File: src/rtl/pipeline_hazard_ctrl.sv
// Hazard control for a 5-stage pipeline: operand forwarding, load-use bubbles,
// branch flushes and a beat-sequencing data-memory FSM with per-beat timeout.
module pipeline_hazard_ctrl #(
  parameter int TIMEOUT_CYCLES = 255,
  parameter int VEC_BEATS      = 4
) (
  input  logic       clk,
  input  logic       rst_n,
  input  logic [4:0] de_rs1,
  input  logic [4:0] de_rs2,
  input  logic [4:0] ex_rs1,
  input  logic [4:0] ex_rs2,
  input  logic [4:0] ex_rd,
  input  logic       ex_mem_read,
  input  logic       ex_pc_src,
  input  logic [4:0] mem_rd,
  input  logic [4:0] wb_rd,
  input  logic       mem_reg_write,
  input  logic       wb_reg_write,
  input  logic       mem_op_valid,
  input  logic       mem_vector_op,
  input  logic       dmem_ack,
  output logic       dmem_req,
  output logic [1:0] dmem_beat,
  output logic       fe_stall,
  output logic       de_stall,
  output logic       de_clear,
  output logic       ex_clear,
  output logic       stall_all,
  output logic [1:0] fw_op1,
  output logic [1:0] fw_op2,
  output logic       mem_err
);

  localparam logic [7:0] WAIT_LAST = 8'(TIMEOUT_CYCLES - 1);
  localparam logic [1:0] VEC_LAST  = 2'(VEC_BEATS - 1);

  typedef enum logic {IDLE, BUSY} state_t;

  state_t     state_reg, state_next;
  logic [1:0] beat_reg, beat_next;
  logic [1:0] last_beat_reg, last_beat_next;
  logic [7:0] wait_reg, wait_next;
  logic       mem_err_reg, mem_err_next;
  logic       last_ack, timeout;

  // Forwarding: mem stage is younger than wb, so it wins when both match.
  logic [1:0][4:0] ex_rs;
  logic [1:0][1:0] fw_sel;
  assign ex_rs = {ex_rs2, ex_rs1};

  for (genvar gi = 0; gi < 2; gi++) begin : g_fwd
    logic mem_hit, wb_hit;
    assign mem_hit    = mem_reg_write && (mem_rd != 5'd0) && (mem_rd == ex_rs[gi]);
    assign wb_hit     = wb_reg_write && (wb_rd != 5'd0) && (wb_rd == ex_rs[gi]);
    assign fw_sel[gi] = mem_hit ? 2'b10 : (wb_hit ? 2'b01 : 2'b00);
  end

  assign fw_op1 = fw_sel[0];
  assign fw_op2 = fw_sel[1];

  logic load_use;
  assign load_use = ex_mem_read && (ex_rd != 5'd0) &&
                    ((ex_rd == de_rs1) || (ex_rd == de_rs2));

  always_comb begin
    state_next     = state_reg;
    beat_next      = beat_reg;
    last_beat_next = last_beat_reg;
    wait_next      = wait_reg;
    mem_err_next   = mem_err_reg;
    last_ack       = 1'b0;
    timeout        = 1'b0;
    case (state_reg)
      IDLE: begin
        if (mem_op_valid) begin
          state_next     = BUSY;
          beat_next      = 2'd0;
          wait_next      = 8'd0;
          last_beat_next = mem_vector_op ? VEC_LAST : 2'd0;
        end
      end
      BUSY: begin
        if (dmem_ack) begin
          wait_next = 8'd0;
          if (beat_reg == last_beat_reg) begin
            last_ack   = 1'b1;
            state_next = IDLE;
            beat_next  = 2'd0;
          end else begin
            beat_next = beat_reg + 2'd1;
          end
        end else if (wait_reg == WAIT_LAST) begin
          // The increment would reach the limit: abandon the access.
          timeout      = 1'b1;
          state_next   = IDLE;
          beat_next    = 2'd0;
          wait_next    = 8'd0;
          mem_err_next = 1'b1;
        end else begin
          wait_next = wait_reg + 8'd1;
        end
      end
      default: state_next = IDLE;
    endcase
  end

  always_ff @(posedge clk or negedge rst_n) begin
    if (!rst_n) begin
      state_reg     <= IDLE;
      beat_reg      <= 2'd0;
      last_beat_reg <= 2'd0;
      wait_reg      <= 8'd0;
      mem_err_reg   <= 1'b0;
    end else begin
      state_reg     <= state_next;
      beat_reg      <= beat_next;
      last_beat_reg <= last_beat_next;
      wait_reg      <= wait_next;
      mem_err_reg   <= mem_err_next;
    end
  end

  // Gated by rst_n so a pending op cannot freeze the pipe while held in reset.
  assign stall_all = rst_n &&
                     (((state_reg == IDLE) && mem_op_valid) ||
                      ((state_reg == BUSY) && !last_ack && !timeout));

  assign dmem_req  = (state_reg == BUSY);
  assign dmem_beat = beat_reg;
  assign mem_err   = mem_err_reg;

  // A freeze suppresses bubbles and flushes; a taken branch suppresses load-use stalls.
  assign fe_stall = !stall_all && load_use && !ex_pc_src;
  assign de_stall = !stall_all && load_use && !ex_pc_src;
  assign de_clear = !stall_all && ex_pc_src;
  assign ex_clear = !stall_all && (ex_pc_src || load_use);

endmodule

File: config.mk
export PLATFORM = ihp-sg13g2
export DESIGN_NAME = pipeline_hazard_ctrl
export DESIGN_NICKNAME = d
export VERILOG_FILES = /design/src/rtl/pipeline_hazard_ctrl.sv
export SDC_FILE = /design/constraint.sdc
export NUM_CORES = 1
export LEC_CHECK = 0
export BUFFER_PORTS_ARGS = -buffer_cell sg13g2_buf_4
export CAP_MARGIN = 10
export CORE_ASPECT_RATIO = 0.7
export CORE_MARGIN = 20
export CORE_UTILIZATION = 30
export DETAILED_ROUTE_END_ITERATION = 10
export PLACE_DENSITY = 0.65
export RECOVER_POWER = 25
export SLEW_MARGIN = 0
export SYNTH_ARGS = -nofsm -noshare
export SYNTH_HDL_FRONTEND = slang
export SYNTH_SLANG_ARGS = --single-unit
File: constraint.sdc
create_clock -name clk -period 1.02 [get_ports clk]
set_input_delay 0 -clock clk [delete_from_list [all_inputs] [get_ports clk]]
set_output_delay 0 -clock clk [all_outputs]
set_load 0.05 [all_outputs]
==> qor.yml, run 1 <==
coreArea_um2: 5719
seq_area_um2: 642.3
hold_viol: 0
required_ns: 1.02
slew_viol_final: 0
synth_largest_area_cell: "dfrbpq_1"
grt_remaining_overflow: 0
dpl-instance-area_um2: 2859
area_growth_pct: 64.03
drt_first_pass_iters: 6
drv_cap: 0
synth_seq_area_share: 0.3349
p_leak_nw: 192.8
clk_latency_ns: 0.17
largest_reg_flops: 8
taps: 0
num_rows: 16
ctsHoldBuffers: 0
ys.flop_type: "dfrbpq_1"
cts_tree: "built"
diodes: 0
power.share.combinational: 0.474
worstPathMaxFanout: 2
drt_iter0_markers: 95
drc: 0
via_per_inst: 5.555
crit_path_max_incr_delay_ns: 0.23
grt_first_pass_wirelength_um: 8611
wl_per_cell_um: 27.52
dp_hpwl_um: 4958
fin_skew_ns: 0.001336
status: "finished with violations"
vias: 1161
startpoint_type: "flop"
crit-reg2reg-launch: "wait_reg[4]"
clkSinkCount: 13
clk_pin_slew_ns: 0.05
htreeDepth: 1
synth.ff_latch_count: 13
io_pins: 57
tightest_slew_ns: 0.3071
multi_input_area_um2: 1270
rsz0062_at_grt: "true"
fanout_violations: 0
finalCritPeriodShare: 1.371
drive_above_1_share: 0.4067
startpoint: "wait_reg[4]"
grt_pass1_vias: 1312
fmax_mhz: 715.1
cts_buffers: 3
yosysTopAreaCellShare: 0.3349
pwr-share-clk: 0.101
critical_path_class: "flop to output port"
slew_headroom: 0.8775
p_per_area_nw_per_um2: 702.4
irDropWorstVdd_mv: 9.765
crit_buf_inv: 2
ant_nets: 0
cp_slowest_cell: "a221oi_1"
port_buffers: 56
grt_max_degree: 8
drt-total-wl_um: 5752
violations: "negative setup slack"
cts_max_path_buffers: 2
antenna_found_initial: 0
endpoint_kind: "output port"
design.die.area_um2: 14410
syn_nets: 171
die_w_um: 135.2
synth_warnings: 1
setup_ws_ns: -0.3784
ff2ff_setup_slack_ns: -0.09
cts_root_buffer: "buf_4"
syn_area_per_cell_um2: 14.97
fin_hold_ws_ns: 0.01100
swShare: 0.3246
min_path_type: "input pin to flop"
finalSetupViolCount: 15
p_int_w: 0.001480
syn_area_um2: 1901
synth.area.top_cells: "dfrbpq_1 (33%), xor2_1 (22%), xnor2_1 (5.3%)"
fin_crit_ns: 1.398
die_h_um: 106.6
p_sw_w: 0.0007111
track_usage: 0.05516
start_util: 0.3325
min_from: "mem_vector_op"
syn_inst: 127
gp_congestion: 0.5780
num-fill-cells: 303
path_delay_family: "simple AND/OR/NAND/NOR gates"
pwr-share-seq: 0.424
arrival_ns: 1.40
fin_area_um2: 3119
nets: 254
synth_cell_types: 26
crit_chain: "and4_2 -> nand4_1 -> a221oi_1 -> nor2b_2 -> nor4_2 -> buf_2 -> buf_8"
final timing paths:
check	to	depth (start not counted)
worst min-delay path	last_beat_reg[0]	2
max in group asynchronous	last_beat_reg[0]	2
worst min register to register	mem_err	1
worst max-delay path	de_stall	7
min in group asynchronous	wait_reg[4]	1
worst max register to register	dmem_beat[1]	7
timing repair:
action                                  4_1_cts  5_1_grt
setup buffers                                15        4
endpoints found under the setup margin       13       15
gates resized for setup                       9       21
pin swaps                                     2        9
synthesized netlist by cell type (all sizes together), types with 2 or more instances:
library cell,n
or4,5
nand2,6
a22oi,2
nand2b,2
nor2,13
a21oi,2
inv,6
dfrbpq,13
a221oi,2
nor4,5
buf,3
nand3,7
nor3,3
xnor2,7
o21ai,10
xor2,29
nand4,2
nor2b,4
placed cells by master, fill, tap and decap left out, types with 5 or more instances in the layout:
master / netlist / layout
nor2_2: 0 / 7
buf_4: 0 / 53
xnor2_1: 7 / 7
buf_8: 0 / 10
nand3_1: 7 / 7
xor2_1: 29 / 29
buf_1: 3 / 18
or4_1: 5 / 5
nand2_1: 6 / 5
o21ai_1: 10 / 10
inv_1: 6 / 6
nor2_1: 13 / 6
dfrbpq_1: 13 / 10
power by group through the flow:
stage                     Sequential [W]  Combinational (W)  Clock, W
after global routing            0.000935            0.00111  0.000245
after CTS                       0.000927           0.000956  0.000226
final                           0.000930            0.00104  0.000222
after global placement          0.000928           0.000831         0
after floorplan                  0.00104           0.000343         0
after detailed placement        0.000937           0.000847         0
kinds of logic after synthesis:
family	after synthesis	synth area share
buf+inv	9	0.02863
mux	1	0.009542
compound gates	17	0.09061
xor+xnor	36	0.2748
flops	13	0.3349
simple gates	51	0.2615
metal layers:
layer	part of all wire	up-vias	GRT usage	routed length, um
Metal1	-	613	-	-
Metal2	0.56	531	0.1392	3238
Metal3	0.43	17	0.08813	2446
Metal4	0.012	0	0	67
Metal5	0	-	0	0
metrics by stage:
| step | setup WS, ns | TNS (ns) | cells | total power [W] | utilization |
|---|---|---|---|---|---|
| floorplan | -0.6868 | -1.762 | 127 | 0.001387 | - |
| global placement | -0.1331 | -0.5031 | 199 | 0.001759 | 0.5000 |
| detailed placement | -0.1899 | -0.7902 | 199 | 0.001784 | 0.5000 |
| CTS | -0.3421 | -2.051 | 211 | 0.002109 | 0.5311 |
| global route | -0.4450 | -3.135 | 209 | 0.002295 | 0.5454 |
| finish | -0.3784 | -2.302 | 209 | 0.002191 | 0.5454 |
cell type report:
class / instances / area share
multi-input cells: 105 / 0.4072
repair buffers: 81 / 0.3589
flip-flops and latches: 13 / 0.2059
clock buffers: 3 / 0.01396
inverters: 6 / 0.01222
clock inverters: 1 / 0.001745
(Power assumes the default switching activity.)
==> inputs of run 2 (changes only) <==
--- a/config.mk
+++ b/config.mk
@@ -7,7 +7,6 @@
 export LEC_CHECK = 0
 export BUFFER_PORTS_ARGS = -buffer_cell sg13g2_buf_4
 export CAP_MARGIN = 10
-export CORE_ASPECT_RATIO = 0.7
 export CORE_MARGIN = 20
 export CORE_UTILIZATION = 30
 export DETAILED_ROUTE_END_ITERATION = 10
==> run 2 against run 1 <==
  * The run still ends with negative setup slack unresolved
  * Critical endpoint is now fe_stall
  * Clock-buffer cell count stayed put
  * Largest cell class unchanged
  * Utilization shrank 3.6 points
  * Via count is the same
  * Register-to-register slack worse by 0.03 ns
  * Wire length is 8.0% lower
  * Die area is 0.70% lower
  * Setup slack better by 0.060 ns
  * Sequential cell count stayed put
==> qor.yml, run 2 (synthesis results as in run 1) <==
cts_max_path_buffers: 2  # unchanged
numPlacedInstances: 197  # -1.0%
cts_root_buffer: "buf_4"
ff2ff_setup_slack_ns: -0.12  # -0.03 ns
slew_viol_final: 0  # unchanged
crit_chain: "and4_2 -> nand4_1 -> a221oi_1 -> nor2b_2 -> nor4_2 -> buf_4"
arrival_ns: 1.34  # -0.06 ns
drc: 0  # unchanged
design.die.area_um2: 14310  # -0.70%
clk_pin_slew_ns: 0.05  # about the same
dp_hpwl_um: 4473  # -9.8%
startpoint_type: "flop"
fin_hold_ws_ns: 0.03939  # +0.02839 ns
finalSetupViolCount: 12  # -3
rr_worst_depth: 8  # +1
cp_slowest_cell: "a221oi_1"
coreArea_um2: 5988  # +4.7%
use_metal3: 0.08198  # -0.006148
num-fill-cells: 354  # +17%
crit_path_max_incr_delay_ns: 0.21  # -0.02 ns
busiest_layer: "Metal2"
area_growth_pct: 60.50
htreeDepth: 1  # unchanged
drv_cap: 0  # unchanged
rsz0062_at_grt: "true"
hold-path-endpoint: "dmem_beat[1]"
wl_per_cell_um: 25.31  # -8.0%
hold_viol: 0  # unchanged
seq_area_um2: 642.3  # unchanged
tightest_slew_ns: 0.2668  # -0.04036 ns
holdPathStages: 3  # +1
required_ns: 1.02  # about the same
track_usage: 0.05165  # -0.003507
drt_first_pass_iters: 4  # -2
vias: 1161  # unchanged
crit_buf_inv: 1  # -1
cts_buffers: 3  # unchanged
p_per_area_nw_per_um2: 700.7  # -0.24%
port_buffers: 56  # unchanged
fin_crit_ns: 1.338  # -0.06036 ns
antenna_found_initial: 0  # unchanged
clkSinkCount: 13  # unchanged
drive_above_1_share: 0.3780  # -0.02871
fmax_mhz: 747.4  # +4.5%
largest_reg_flops: 8  # unchanged
grt_util_metal4: 0  # unchanged
mostFrequentLayoutCells: "buf_4 (55), xor2_1 (29), buf_1 (22)"
grt_first_pass_wirelength_um: 8193  # -4.9%
taps: 0  # unchanged
multi_input_area_um2: 1270  # unchanged
die_w_um: 119.6  # -11%
ant_nets: 0  # unchanged
start_util: 0.3176  # -0.01491
grt_util_metal2: 0.1309  # -0.008259
irDropWorstVdd_mv: 3.409  # -65%
layout_commonest_cell: "buf_4"
cts_tree: "built"
min_path_type: "input pin to flop"
die_h_um: 119.6  # +12%
fin_skew_ns: 0.006468  # +0.005132 ns
io_pins: 57  # unchanged
grt_pass1_vias: 1248  # -4.9%
finalCritPeriodShare: 1.312  # -0.05917
endpoint_kind: "output port"
diodes: 0  # unchanged
via_per_inst: 5.555  # unchanged
critical_path_class: "flop to output port"
status: "finished with violations"
crit-reg2reg-launch: "wait_reg[4]"
grt_remaining_overflow: 0  # unchanged
clk_latency_ns: 0.18  # about the same
gp_congestion: 0.5821  # +0.71%
min_from: "dmem_ack"
drt_iter0_markers: 89  # -6.3%
r2r-end: "dmem_req"
fin_setup_tns_ns: -1.586  # +0.7163 ns
slew_headroom: 0.8936  # +0.01610
power_w: 0.002139  # -2.4%
drt-total-wl_um: 5290  # -8.0%
path_delay_family: "simple AND/OR/NAND/NOR gates"
violations: "negative setup slack"
worstPathMaxFanout: 2  # unchanged
num_rows: 20  # +4
fanout_violations: 0  # unchanged
nets: 254  # unchanged
p_leak_nw: 205.4  # +6.5%
setup_ws_ns: -0.3181  # +0.06036 ns
grt_max_degree: 9  # +1
stdcell_count: 209  # unchanged
-- run 2: timing repair --
action,4_1_cts,5_1_grt
pin swaps,1,7
endpoints found under the hold margin,1,0
gates cloned,0,0
setup buffers,8,3
endpoints found under the setup margin,10,13
hold buffers,1,0
resized for setup,6,12
-- run 2: final cells by class --
type / count / area share
Inverter: 6 / 0.01070
Clock inverter: 1 / 0.001784
Multi-Input combinational cell: 105 / 0.4162
Sequential cell: 13 / 0.2105
Timing Repair Buffer: 81 / 0.3466
Clock buffer: 3 / 0.01427
-- run 2: how the worst max path moves through the flow --
stage / startpoint / end / slack [ns] / cells after the start
CTS: wait_reg[1] / fe_stall / -0.33 / 6
detailed placement: wait_reg[4] / fe_stall / -0.16 / 6
global route: wait_reg[1] / de_stall / -0.38 / 6
global placement: wait_reg[4] / fe_stall / -0.11 / 6
floorplan: wait_reg[2] / fe_stall / -0.69 / 6
finish: wait_reg[4] / fe_stall / -0.32 / 6
-- run 2: per-layer routing --
metal,up-vias,wire length (um)
Metal1,616,-
Metal2,517,2801
Metal3,28,2352
Metal4,0,136
Metal5,-,0
-- run 2: worst register-to-register path, stage delays in order (launching register included) --
cell      delay [ns]
dfrbpq_2        0.19
and4_2          0.19
nand4_1         0.13
a221oi_1        0.21
buf_1           0.12
buf_1           0.06
buf_1           0.06
buf_1           0.06
inv_1           0.02
-- run 2: where the power goes --
group	internal, W	switching, W	total [W]
clock network	0.000112	0.000112	0.000224
registers	0.000863	0.0000586	0.000921
logic	0.000477	0.000516	0.000993
total	0.00145	0.000687	0.00214
-- run 2: per-stage QoR --
stage          instance area [um^2]  setup slack [ns]    util
4_1_cts                        3005           -0.3279  0.5018
5_1_grt                        3052           -0.3774  0.5097
3_5_place_dp                   2845           -0.1584  0.4752
3_3_place_gp                   2845           -0.1146  0.4752
6_report                       3052           -0.3181  0.5097
2_1_floorplan                  1936           -0.6868       -
==> inputs of run 3 (changes only) <==
--- a/config.mk
+++ b/config.mk
@@ -5,13 +5,13 @@
 export SDC_FILE = /design/constraint.sdc
 export NUM_CORES = 1
 export LEC_CHECK = 0
+export ABC_AREA = 1
 export BUFFER_PORTS_ARGS = -buffer_cell sg13g2_buf_4
 export CAP_MARGIN = 10
-export CORE_MARGIN = 20
 export CORE_UTILIZATION = 30
 export DETAILED_ROUTE_END_ITERATION = 10
 export PLACE_DENSITY = 0.65
-export RECOVER_POWER = 25
+export RECOVER_POWER = 50
 export SLEW_MARGIN = 0
 export SYNTH_ARGS = -nofsm -noshare
 export SYNTH_HDL_FRONTEND = slang
==> run 3 against run 2 <==
  * Power about the same
  * Setup slack gained 0.21 ns
  * Final cell count is 18% higher
  * Largest power group unchanged
  * Wire length fell by 2.1%
  * Synthesized cell count is 17% higher
  * The run still ends with negative setup slack unresolved
  * Utilization fell by 1.2 points
  * First-iteration DRC count is 39% lower
  * Cell area rose by 5.7%
  * Sequential share of layout area decreased by 0.69 points
==> qor.yml, run 3 <==
layout_commonest_cell: "buf_4"
dp_slack_ns: 0.1074  # +0.2658 ns
multi_input_area_um2: 1299  # +2.3%
hold_viol: 0  # unchanged
design.die.area_um2: 13670  # -4.4%
critical_path_class: "flop to output port"
drv_cap: 0  # unchanged
required_ns: 1.02  # about the same
synth_seq_area_share: 0.3162  # -0.01872
r2r-end: "mem_err"
antenna_found_initial: 0  # unchanged
crit-reg2reg-launch: "wait_reg[7]"
gp_congestion: 0.5403  # -7.2%
cts_root_buffer: "buf_4"
track_usage: 0.05300  # +0.001349
num-fill-cells: 407  # +15%
syn_area_per_cell_um2: 13.61  # -9.1%
stdcell_count: 246  # +18%
coreArea_um2: 6477  # +8.2%
fmax_mhz: 886.4  # +19%
finalSetupViolCount: 7  # -5
drc: 0  # unchanged
die_h_um: 116.9  # -2.2%
htreeDepth: 1  # unchanged
dp_hpwl_um: 3970  # -11%
synth_cell_types: 23  # -12%
arrival_ns: 1.13  # -0.21 ns
fanout_violations: 0  # unchanged
drt-total-wl_um: 5178  # -2.1%
tightest_slew_ns: 0.2268  # -0.03995 ns
min_from: "mem_vector_op"
num_rows: 21  # +5.0%
finalCritPeriodShare: 1.106  # -0.2058
port_buffers: 56  # unchanged
grt_first_pass_wirelength_um: 8136  # -0.70%
cts_max_path_buffers: 2  # unchanged
slew_viol_final: 0  # unchanged
holdPathStages: 2  # -1
dpl-instance-area_um2: 2821  # -0.83%
p_leak_nw: 222.6  # +8.4%
power_w: 0.002139  # about the same
die_w_um: 116.9  # -2.2%
cts_buffers: 3  # unchanged
drt_first_pass_iters: 4  # unchanged
startpoint_type: "flop"
rr_worst_depth: 11  # +3
p_per_area_nw_per_um2: 663.1  # -5.4%
irDropWorstVdd_mv: 3.220  # -5.6%
synth_warnings: 1  # unchanged
largest_reg_flops: 8  # unchanged
yosysTopAreaCellShare: 0.3162  # -0.01872
status: "finished with violations"
syn_inst: 148  # +17%
min_path_type: "input pin to flop"
ff2ff_setup_slack_ns: -0.06  # +0.06 ns
wl_per_cell_um: 21.05  # -17%
synth_largest_area_cell: "dfrbpq_1"
ys.flop_type: "dfrbpq_1"
numPlacedInstances: 202  # +2.5%
rsz0062_at_grt: "true"
synth.area.top_cells: "dfrbpq_1 (32%), xnor2_1 (13%), xor2_1 (10%)"
cts_tree: "built"
fin_area_um2: 3226  # +5.7%
clk_latency_ns: 0.18  # about the same
drive_above_1_share: 0.3943  # +0.01632
syn_area_um2: 2014  # +5.9%
endpoint_kind: "output port"
setup_ws_ns: -0.1081  # +0.2099 ns
fin_crit_ns: 1.128  # -0.2099 ns
nets: 291  # +15%
worstPathMaxFanout: 3  # +1
diodes: 0  # unchanged
clk_pin_slew_ns: 0.05  # about the same
taps: 0  # unchanged
synth.ff_latch_count: 13  # unchanged
drt_iter0_markers: 54  # -39%
hold-path-endpoint: "last_beat_reg[0]"
clkSinkCount: 13  # unchanged
seq_area_um2: 656.8  # +2.3%
grt_max_degree: 9  # unchanged
vias: 1222  # +5.3%
yosys.cell_count.top_type: "nor2_1"
area_growth_pct: 60.18
mostFrequentLayoutCells: "buf_4 (54), buf_1 (41), nor2_1 (21)"
fin_skew_ns: 0.002098  # -0.004370 ns
via_per_inst: 4.967  # -11%
io_pins: 57  # unchanged
violations: "negative setup slack"
slew_headroom: 0.9095  # +0.01593
grt_remaining_overflow: 0  # unchanged
ant_nets: 0  # unchanged
syn_nets: 192  # +12%
start_util: 0.3109  # -0.006651
grt_pass1_vias: 1303  # +4.4%
final_core_util: 0.4980  # -0.01166
synth_commonest_cells: "nor2_1 (24), xnor2_1 (18), nand2_1 (17)"
[run 3: layout make-up]
cell class | instances | share of cell area
clock buffers | 3 | 0.01350
multi-input cells | 121 | 0.4027
inverters | 11 | 0.02475
clock inverters | 1 | 0.001687
flip-flops and latches | 13 | 0.2036
repair buffers | 97 | 0.3538
[run 3: how the worst max path moves through the flow]
stage,from,end,slack [ns]
floorplan,dmem_req,fe_stall,-0.20
global placement,wait_reg[1],de_stall,0.13
detailed placement,wait_reg[1],fe_stall,0.11
CTS,wait_reg[6],fe_stall,-0.02
global route,wait_reg[5],fe_stall,-0.18
finish,wait_reg[5],fe_stall,-0.11
[run 3: worst max-delay path, stage by stage (launching register included)]
cell and delay (ns):
dfrbpq_2 0.20, nand2_2 0.07, nor2_2 0.07, buf_1 0.08, nand2_2 0.05, nand2_2 0.04, inv_2 0.04, nor2_2 0.06
nor2b_2 0.05, nor3_2 0.16, buf_8 0.13
[run 3: metal layers]
layer | track usage | wire length [um] | part of all wire | vias to the layer above
Metal1 | - | - | - | 676
Metal2 | 0.1394 | 2871 | 0.55 | 519
Metal3 | 0.07876 | 2183 | 0.42 | 27
Metal4 | 0.002086 | 123 | 0.024 | 0
Metal5 | 0 | 0 | 0 | -
[run 3: cell families after synthesis]
| kind of cell | Yosys count | synth area share |
|---|---|---|
| buffers and inverters | 14 | 0.04775 |
| DFF | 13 | 0.3162 |
| and+or+nand+nor | 78 | 0.3514 |
| muxes | 1 | 0.009009 |
| xor gates and xnor gates | 32 | 0.2306 |
| AOI/OAI and AO/OA | 10 | 0.04505 |
[run 3: power breakdown]
| group | internal (W) | switching [W] |
|---|---|---|
| Combinational | 0.000461 | 0.000499 |
| Sequential | 0.000872 | 0.0000702 |
| Clock | 0.000112 | 0.000124 |
[run 3: through the flow]
stage | setup TNS [ns] | hold WS (ns)
floorplan | -0.2776 | 0.08058
global placement | 0 | 0.1948
detailed placement | 0 | 0.1985
CTS | -0.03807 | 0.009235
global route | -1.030 | 0.005487
finish | -0.5022 | 0.007387
[run 3: what timing repair did]
item	in CTS	in global routing
gates cloned	0	0
hold buffers	0	0
setup buffers	43	4
setup endpoints to repair	4	8
pin swaps	6	3
resized for setup	16	3
